==> src/rtl/serial_adder_if.sv <==
// Handshake and operand/result bundle for the bit-serial adder.
// The master drives the request and operands; the slave returns status and result.
interface serial_adder_if #(
    parameter int WIDTH = 4
);
    logic             start;
    logic [WIDTH-1:0] a;
    logic [WIDTH-1:0] b;
    logic             cin;
    logic             busy;
    logic             done;
    logic [WIDTH-1:0] sum;
    logic             cout;
    logic             ovf;

    modport master (
        output start, a, b, cin,
        input  busy, done, sum, cout, ovf
    );

    modport slave (
        input  start, a, b, cin,
        output busy, done, sum, cout, ovf
    );
endinterface

==> src/rtl/serial_adder.sv <==
// Bit-serial ripple adder: one full-add cell and a carry flip-flop produce
// A + B + cin one bit per clock, LSB first, with a one-cycle done pulse.
module serial_adder #(
    parameter int WIDTH = 4
) (
    input  logic           clk,
    input  logic           rst,
    serial_adder_if.slave  bus
);
    localparam int CW = (WIDTH > 1) ? $clog2(WIDTH) : 1;
    localparam logic [CW-1:0] LAST = CW'(WIDTH - 1);

    typedef enum logic [1:0] {IDLE, RUN, DONE} state_t;

    state_t           r_state;
    logic [WIDTH-1:0] r_aSh;
    logic [WIDTH-1:0] r_bSh;
    logic [WIDTH-1:0] r_res;
    logic [WIDTH-1:0] r_sum;
    logic [CW-1:0]    r_count;
    logic             r_carry;
    logic             r_cout;
    logic             r_ovf;
    logic             r_busy;
    logic             r_done;

    logic             w_bit;
    logic             w_carryNext;

    assign w_bit       = r_aSh[0] ^ r_bSh[0] ^ r_carry;
    assign w_carryNext = (r_aSh[0] & r_bSh[0]) | ((r_aSh[0] ^ r_bSh[0]) & r_carry);

    always_ff @(posedge clk) begin
        if (rst) begin
            r_state <= IDLE;
            r_aSh   <= '0;
            r_bSh   <= '0;
            r_res   <= '0;
            r_sum   <= '0;
            r_count <= '0;
            r_carry <= 1'b0;
            r_cout  <= 1'b0;
            r_ovf   <= 1'b0;
            r_busy  <= 1'b0;
            r_done  <= 1'b0;
        end else begin
            r_done <= 1'b0;
            case (r_state)
                // DONE accepts a new request exactly like IDLE, giving back-to-back operation
                IDLE, DONE: begin
                    if (bus.start) begin
                        r_aSh   <= bus.a;
                        r_bSh   <= bus.b;
                        r_carry <= bus.cin;
                        r_count <= '0;
                        r_busy  <= 1'b1;
                        r_state <= RUN;
                    end else begin
                        r_busy  <= 1'b0;
                        r_state <= IDLE;
                    end
                end
                RUN: begin
                    r_res   <= {w_bit, r_res[WIDTH-1:1]};
                    r_aSh   <= r_aSh >> 1;
                    r_bSh   <= r_bSh >> 1;
                    r_carry <= w_carryNext;
                    r_count <= r_count + 1'b1;
                    // On the MSB step r_carry is the carry into the MSB
                    if (r_count == LAST) begin
                        r_sum   <= {w_bit, r_res[WIDTH-1:1]};
                        r_cout  <= w_carryNext;
                        r_ovf   <= r_carry ^ w_carryNext;
                        r_busy  <= 1'b0;
                        r_done  <= 1'b1;
                        r_state <= DONE;
                    end
                end
                default: begin
                    r_busy  <= 1'b0;
                    r_state <= IDLE;
                end
            endcase
        end
    end

    assign bus.busy = r_busy;
    assign bus.done = r_done;
    assign bus.sum  = r_sum;
    assign bus.cout = r_cout;
    assign bus.ovf  = r_ovf;
endmodule

==> src/flat_wrapper.sv <==
// flat-port wrapper written by rule: the top's interface ports become plain ports
module serial_adder_flat 
#(
    parameter int WIDTH = 4
)
  (clk, rst, bus_start, bus_a, bus_b, bus_cin, bus_busy, bus_done, bus_sum, bus_cout, bus_ovf);
  serial_adder_if #(.WIDTH(WIDTH)) bus_i ();
  input  logic clk;
  input  logic rst;
  input wire logic [$bits(bus_i.start)-1:0] bus_start;
  input wire logic [$bits(bus_i.a)-1:0] bus_a;
  input wire logic [$bits(bus_i.b)-1:0] bus_b;
  input wire logic [$bits(bus_i.cin)-1:0] bus_cin;
  output wire logic [$bits(bus_i.busy)-1:0] bus_busy;
  output wire logic [$bits(bus_i.done)-1:0] bus_done;
  output wire logic [$bits(bus_i.sum)-1:0] bus_sum;
  output wire logic [$bits(bus_i.cout)-1:0] bus_cout;
  output wire logic [$bits(bus_i.ovf)-1:0] bus_ovf;
  assign bus_i.start = bus_start;
  assign bus_i.a = bus_a;
  assign bus_i.b = bus_b;
  assign bus_i.cin = bus_cin;
  assign bus_busy = bus_i.busy;
  assign bus_done = bus_i.done;
  assign bus_sum = bus_i.sum;
  assign bus_cout = bus_i.cout;
  assign bus_ovf = bus_i.ovf;
  serial_adder #(.WIDTH(WIDTH)) u_core (.clk(clk), .rst(rst), .bus(bus_i));
endmodule
==> config.mk <==
export PLATFORM = ihp-sg13g2
export DESIGN_NAME = serial_adder_flat
export DESIGN_NICKNAME = d
export VERILOG_FILES = /design/src/rtl/serial_adder_if.sv /design/src/rtl/serial_adder.sv /design/src/flat_wrapper.sv
export SDC_FILE = /design/constraint.sdc
export NUM_CORES = 1
export LEC_CHECK = 0
export BUFFER_PORTS_ARGS = -buffer_cell sg13g2_buf_2
export CAP_MARGIN = 20
export CORE_MARGIN = 25
export CORE_UTILIZATION = 45
export CTS_CLUSTER_DIAMETER = 100
export CTS_CLUSTER_SIZE = 6
export DETAILED_ROUTE_END_ITERATION = 10
export PLACE_DENSITY_LB_ADDON = 0.1
export SLEW_MARGIN = 20
export SYNTH_ARGS = -nofsm -noshare
export SYNTH_HDL_FRONTEND = slang
export SYNTH_SLANG_ARGS = --single-unit
==> constraint.sdc <==
create_clock -name clk -period 0.86 [get_ports clk]
set_clock_uncertainty 0.05 [all_clocks]
set_input_delay 0.086 -clock clk [delete_from_list [all_inputs] [get_ports clk]]
set_output_delay 0.086 -clock clk [all_outputs]
set_load 0.1 [all_outputs]
Yosys cells after proc, flatten, opt, wreduce, memory -nomap -nowiden
Index checks and enable logic that the tools add are counted.
- register bits: 25
- add/sub/neg operators: 1
- eq/ne operators: 5
- mux-type cells: 15
- bitwise logic cells: 7
- reduce and logical (&&, ||, !) cells: 6
- operators by type and width (kind ; number):
    $pmux 4 s2 ; 2
    $mux 4 ; 2
    $pmux 2 s2 ; 2
    $mux 1 ; 5
    $eq 2x2->1 const B ; 2
    $mux 2 ; 2
    $pmux 1 s2 ; 2
    $reduce_and 2->1 ; 2
    $reduce_or 2->1 ; 2
    $xor 1x1->1 ; 3
    $add 2x1->2 const B ; 1
    $and 1x1->1 ; 2
    $eq 2x1->1 const B ; 1
    $logic_not 2->1 ; 1
    $ne 2x1->1 const B ; 1
    $ne 2x2->1 const B ; 1
    $reduce_bool 2->1 ; 1
    $not 1->1 ; 1
    $or 1x1->1 ; 1

Depth between registers and ports, before layout
Gate-level depths: netlist of the first run.
- word-level depth: 4
- depth in mapped cells: 5
- gate-level depth less buffers: 4

Least setup slack after synthesis of the first run
OpenSTA, ideal clock, no wires.
- path kind: register to register
- start: register u_core.r_state[0]
- end: register u_core.r_count[1]
- library setup time: 0.126 ns
- arrival time: 0.959 ns
- data required time: 0.684 ns
- path slack: -0.275 ns
- stages on the path, launching flop included: 5
- path buffers: 0
- path through: dfrbpq_1 > nor2b_2 > nor2_2 > o21ai_1 > a21oi_1
- longest elaborated chain between the ends: 4
- elaborated cells between the ends (all ways): 8
- classes of those cells: eq/ne (3); mux (1); reduce/logical (4)
- ends and longest elaborated chain (element ; RTL line ; RTL):
    start, declared ; serial_adder.sv:15 ; state_t r_state;
    start signal, assigned ; serial_adder.sv:35 ; r_state <= IDLE;
    start signal, assigned ; serial_adder.sv:57 ; r_state <= RUN;
    start signal, assigned ; serial_adder.sv:60 ; r_state <= IDLE;
    $eq 2x2->1 / $logic_not 2->1 (equally long branches) ; serial_adder.sv:48 ; case (r_state)
    $reduce_or 2->1 ; serial_adder.sv:48 ;
    $ne 2x2->1 (no line) / $reduce_bool 2->1 (equally long branches) ; n/a ;
    $reduce_and 2->1 (no line) ; n/a ;
    end signal, assigned ; serial_adder.sv:68 ; r_count <= r_count + 1'b1;
    end, declared ; serial_adder.sv:20 ; logic [CW-1:0] r_count;
Several ways; a longest one is shown, not always the timed one.
A chain may end at the register's enable or synchronous reset.

Worst setup path in the final report of the first run
- start: register u_core.r_state[0]
- end: register u_core.r_res[2]
- longest elaborated chain between the ends: 1
- ends and longest elaborated chain (element ; RTL line ; RTL):
    $eq 2x1->1 ; serial_adder.sv:48 ;
    end signal, assigned ; serial_adder.sv:64 ; r_res <= {w_bit, r_res[WIDTH-1:1]};
    end, declared ; serial_adder.sv:18 ; logic [WIDTH-1:0] r_res;
No other way between the ends.

==> run metrics, run 1 <==
outcome=complete, no violations; DR pass1 iterations=4; Clock Root Buffer=buf_2; tap cell instance count=0; drt initial violations=45; highest net fanout along the worst path=6; DRT Wirelength=3.35 mm; initial antenna violation count=0; CP required=0.88 ns; Clock Latency Late Sink=0.20 ns; Pwr Density=828 mW/mm2; global-route usage over all layers=3.63%; DRT antenna net count=0; maximum VDD drop=0.00534 V; final setup fails=0; crit path max-delay cell type=dfrbpq_2; # rows=17; commonest cells in the netlist=dfrbpq_1 (23), nor2_1 (23), nand2_1 (18), a21oi_1 (13); Synth warnings=1; post-layout instance area=0.00259 mm2; drt drc=0; CP Class=flop to flop; Worst-Margin Slew=0.220 ns; n_diodes=0; Gate Count Post-Synth=113; Area growth, synth to finish=26.8%; via/cell ratio=4.83; clk buf depth=2; Fmax=1200 MHz; max-cap violation count=0; H-Tree Depth=2; Detail Route Metal4 WL=51 um; Finished Core Util=60.4%; worst hold path type=input pin to flop; I/O pin cnt=20; clock sinks=23; Cell Area, Synth=0.00204 mm2; total number of vias=840; first-pass GRT wire length=5.41 mm; synth top area cells=dfrbpq_1 (55%), nor2_1 (8.2%), nand2_1 (6.4%), a21oi_1 (5.8%), mux2_1 (5.3%); port bufs=19; Setup WS pre-CTS=0.00418 ns; crit path DAT=0.85 ns; Synth cell types=20; Die X=117 um; Layout Nets=185; Metal3 WL post-DR=1.45 mm; Routed WL per cell=19.2 um; max-fanout violation count=0; Post-DP HPWL=2.64 mm; CTS tree=done; placed cell area=0.00244 mm2; kind of start point of the critical path=flop; Tmin final=0.834 ns; DRT Metal2 WL=1.84 mm; CTS Buf Count=5; GP Congestion=0.492; vias in the first global route=928; leakage=117 nW; Top FF cell, synth=dfrbpq_1; Mapped Avg Cell Area=18.1 um2; share of layout cells above drive strength 1=32.8%; CP Capture Type=flop; WP buf/inv=1; Initial Util=47.6%; Core ar.=0.00429 mm2; Yosys top cell area share=55.2%; sequential share of the synthesized area=55.2%; Reg clk slew, reported paths=0.07 ns; final hold violations=0; synthesis-stage register bit count=23; Slew Limit Headroom=91.2%; largest net degree at the start of global routing=9; full die area=0.0138 mm2; crit share post-route=97.0%; Die H=117 um; worst path cell trace=nor2b_2 -> buf_1 -> nand2_2 -> a21oi_1; CP peak stage delay=0.22 ns; Hold WS=0.0222 ns; Setup WS post-layout=0.0259 ns; Crit path max-delay family=simple AND/OR/NAND/NOR gates; Slew Limit Fails=0; post-synth top area cell=dfrbpq_1; RSZ-0062 raised after global routing=true; gr ovfl total=0
[path summary, 6_finish.rpt]
check	endpoint	start	slack, ns	depth (start not counted)
hold reg to reg	u_core.bus.cout	u_core.bus.cout	0.25	2
hold / removal	u_core.r_bSh[3]	bus_b[3]	0.02	3
setup reg to reg	u_core.r_res[2]	u_core.r_state[0]	0.03	4
setup / recovery	u_core.r_res[2]	u_core.r_state[0]	0.03	4
[placed cells by master (no fill, tap or decap), drive strengths merged, types with 2 or more instances in the layout]
| cell type | count |
|---|---|
| a21oi | 13 |
| a22oi | 3 |
| buf | 43 |
| dfrbpq | 23 |
| mux2 | 6 |
| nand2 | 18 |
| nand2b | 2 |
| nand3b | 2 |
| nor2 | 25 |
| nor2b | 2 |
| nor3 | 7 |
| o21ai | 2 |
| tiehi | 23 |
| xnor2 | 2 |
[report_power, final]
part / switching [mW] / internal, mW / total (mW)
combinational: 0.135 / 0.121 / 0.256
clock: 0.221 / 0.146 / 0.367
sequential: 0.0228 / 1.50 / 1.52
total: 0.378 / 1.77 / 2.14
[area by class of cell]
| type | count | area [um2] |
|---|---|---|
| flip-flops and latches | 23 | 1130 |
| tie cells | 23 | 167 |
| clock inverters | 1 | 5.44 |
| clock buffers | 7 | 59.9 |
| fillers | 247 | 1700 |
| multi-input cells | 83 | 862 |
| repair buffers | 37 | 363 |
[cells by family after synthesis]
group,synth area share [%]
compound gates,8.26
buf+inv,4.44
mux,5.33
other cells,0.356
flops,55.2
xor+xnor,1.42
simple gates,25.0
[metal layers]
metal | vias up | GRT usage [%] | part of all wire [%]
Metal1 | 489 | - | -
Metal2 | 343 | 9.02 | 55
Metal4 | 0 | 0 | 1.5
Metal3 | 8 | 5.86 | 43
Metal5 | - | 0 | 0
[through the flow]
stage | instances | TNS (ns) | power, mW
final | 174 | 0 | 2.14
after floorplan | 135 | -1.25 | 1.72
after CTS | 170 | 0 | 2.15
after global routing | 174 | -0.273 | 2.23
after detailed placement | 161 | 0 | 1.78
after global placement | 161 | 0 | 1.78
[worst reg2reg max path, stage delays in order, from the launching register on]
cell and delay [ns]:
dfrbpq_2 0.22, nor2b_2 0.17, buf_1 0.14, nand2_2 0.05
a21oi_1 0.08
[repair_timing]
item                                    in CTS  in global routing
pin swaps                                    1                  6
endpoints found under the hold margin        3                  0
cloned                                       0                  0
setup buffers                                0                  4
resized for setup                            3                  7
endpoints found under the setup margin       2                 20
hold buffers                                 1                  0
[state kept, by name (all words and copies together) (netlist names)]
register / cells
u_core.r_count: 2
u_core.r_state: 2
u_core.bus.done: 1
u_core.r_aSh: 4
u_core.bus.cout: 1
u_core.bus.sum: 4
u_core.r_res: 3
u_core.r_carry: 1
u_core.r_bSh: 4
u_core.bus.ovf: 1
No activity file was read; power rests on OpenSTA's default activity.
==> run 2, diff against run 1 <==
BUFFER_PORTS_ARGS = default   (was -buffer_cell sg13g2_buf_2)
CORE_MARGIN = default   (was 25)
DONT_BUFFER_PORTS = 1   (was default)
==> run metrics, run 2 (same netlist as run 1, synthesis figures left out) <==
gr ovfl total=0; initial antenna violation count=0; final setup fails=0; CP Class=flop to flop; CP required=0.91 ns; Routed WL per cell=20.2 um; first-pass GRT wire length=5.25 mm; Tmin final=0.841 ns; non-filler cells, final=158; via/cell ratio=5.09; tap cell instance count=0; hold wc startpoint=rst; Slew Limit Headroom=91.4%; Slew Limit Fails=0; crit share post-route=97.8%; kind of start point of the critical path=flop; RSZ-0062 raised after global routing=true; commonest cells after routing, fill and taps aside=tiehi (23), dfrbpq_1 (19), nor2_1 (16); I/O pin cnt=20; DRT Wirelength=3.19 mm; final hold violations=23; GP Congestion=0.473; CP peak stage delay=0.22 ns; Register-to-Register Path Depth=6; CP Capture Type=flop; DRT antenna net count=0; maximum VDD drop=0.00598 V; max-fanout violation count=0; highest net fanout along the worst path=5; Fmax=1190 MHz; Initial Util=47.6%; outcome=finished, violations left; largest net degree at the start of global routing=24; leakage=124 nW; Die X=102 um; global-route usage over all layers=4.73%; placed cell area=0.00231 mm2; drt drc=0; worst path cell trace=nor2b_2 -> buf_8 -> nor2_2 -> buf_1 -> a22oi_1 -> nor2_1; Reg clk slew, reported paths=0.07 ns; flop-to-flop setup slack=0.02 ns; FILL cells=242; WHS Path Cells=1; H-Tree Depth=2; DRT Metal2 WL=1.78 mm; post-layout instance area=0.00244 mm2; Fin Setup TNS=0 ns; Area growth, synth to finish=19.6%; full die area=0.0105 mm2; port bufs=0; most common cell after layout, fill and taps aside=tiehi; crit path DAT=0.89 ns; Clock Latency Late Sink=0.21 ns; vias in the first global route=879; Detail Route Metal4 WL=14 um; highest routed layer=Metal4; total number of vias=804; CTS tree=done; Post-DP HPWL=2.34 mm; n_diodes=0; Inst Count DP=145; crit path max-delay cell type=dfrbpq_2; Metal3 WL post-DR=1.39 mm; violated checks=hold timing; share of layout cells above drive strength 1=27.8%; Hold Path Sink=u_core.r_res[3]; clk buf depth=2; Critical R2R Capture=u_core.r_aSh[3]; DR pass1 iterations=4; drt initial violations=37; Clock Root Buffer=buf_2; Pwr Density=870 mW/mm2; Die H=102 um; WP buf/inv=2; max-cap violation count=0; clock sinks=23; # rows=17; CTS Buf Count=5; Crit path max-delay family=flip-flops; worst hold path type=input pin to flop; Hold WS=-0.128 ns; Worst-Margin Slew=0.215 ns; r2r startpoint=u_core.r_state[0]; Core ar.=0.00429 mm2; Layout Nets=169
[run 2: cell types whose count changed in the layout (fill, tap and decap cells not counted)]
cell,change
buf_1,-2
buf_8,+1
dfrbpq_1,-1
buf_2,-12
nor2_2,-1
dlygate4sd3_1,-1
buf_4,-2
dfrbpq_2,+1
nor2_1,+1
[run 2: per-stage QoR]
step	power (mW)	util [%]	worst slack [ns]
final	2.13	57.0	0.0186
after global routing	2.20	57.0	-0.0521
after CTS	2.13	55.9	0.0187
after detailed placement	1.75	53.8	0.0162
after global placement	1.75	53.8	0.0277
after floorplan	1.72	-	-0.0810
[run 2: worst max-delay path by stage]
stage	from	endpoint	cells past startpoint
final	u_core.r_state[0]	u_core.r_aSh[3]	6
after global routing	u_core.r_state[0]	u_core.r_count[1]	4
after CTS	u_core.r_state[0]	u_core.r_carry	5
after detailed placement	u_core.r_state[0]	u_core.r_count[1]	5
after global placement	u_core.r_state[0]	u_core.r_count[1]	5
after floorplan	u_core.r_state[0]	u_core.r_bSh[0]	5
[run 2: power by group]
group / total (mW) / switching (mW) / internal (mW)
logic: 0.222 / 0.119 / 0.103
registers: 1.52 / 0.0242 / 1.50
clock network: 0.382 / 0.236 / 0.146
[run 2: cell type report]
class | count | area [um2] | share of cell area (%)
clock buffer | 7 | 59.9 | 2.45
clock inverter | 1 | 5.44 | 0.223
multi-input combinational | 83 | 858 | 35.1
sequential | 23 | 1130 | 46.4
tie | 23 | 167 | 6.84
timing repair buffer | 21 | 218 | 8.92
[run 2: worst reg2reg max path, stage delays in order (launching register included)]
cell      delay (ns)
dfrbpq_2        0.22
nor2b_2         0.06
buf_8           0.09
nor2_2          0.11
buf_1           0.10
a22oi_1         0.05
nor2_1          0.05
[run 2: what timing repair did]
action	in CTS	in global routing
resized for setup	3	4
hold endpoints to repair	23	23
setup buffers	1	4
pin swaps	3	8
endpoints found under the setup margin	2	16
[run 2: metal layers]
metal	vias to the layer above	GRT usage, %
Metal5	-	0
Metal4	0	0
Metal3	4	7.67
Metal2	344	11.8
Metal1	456	-
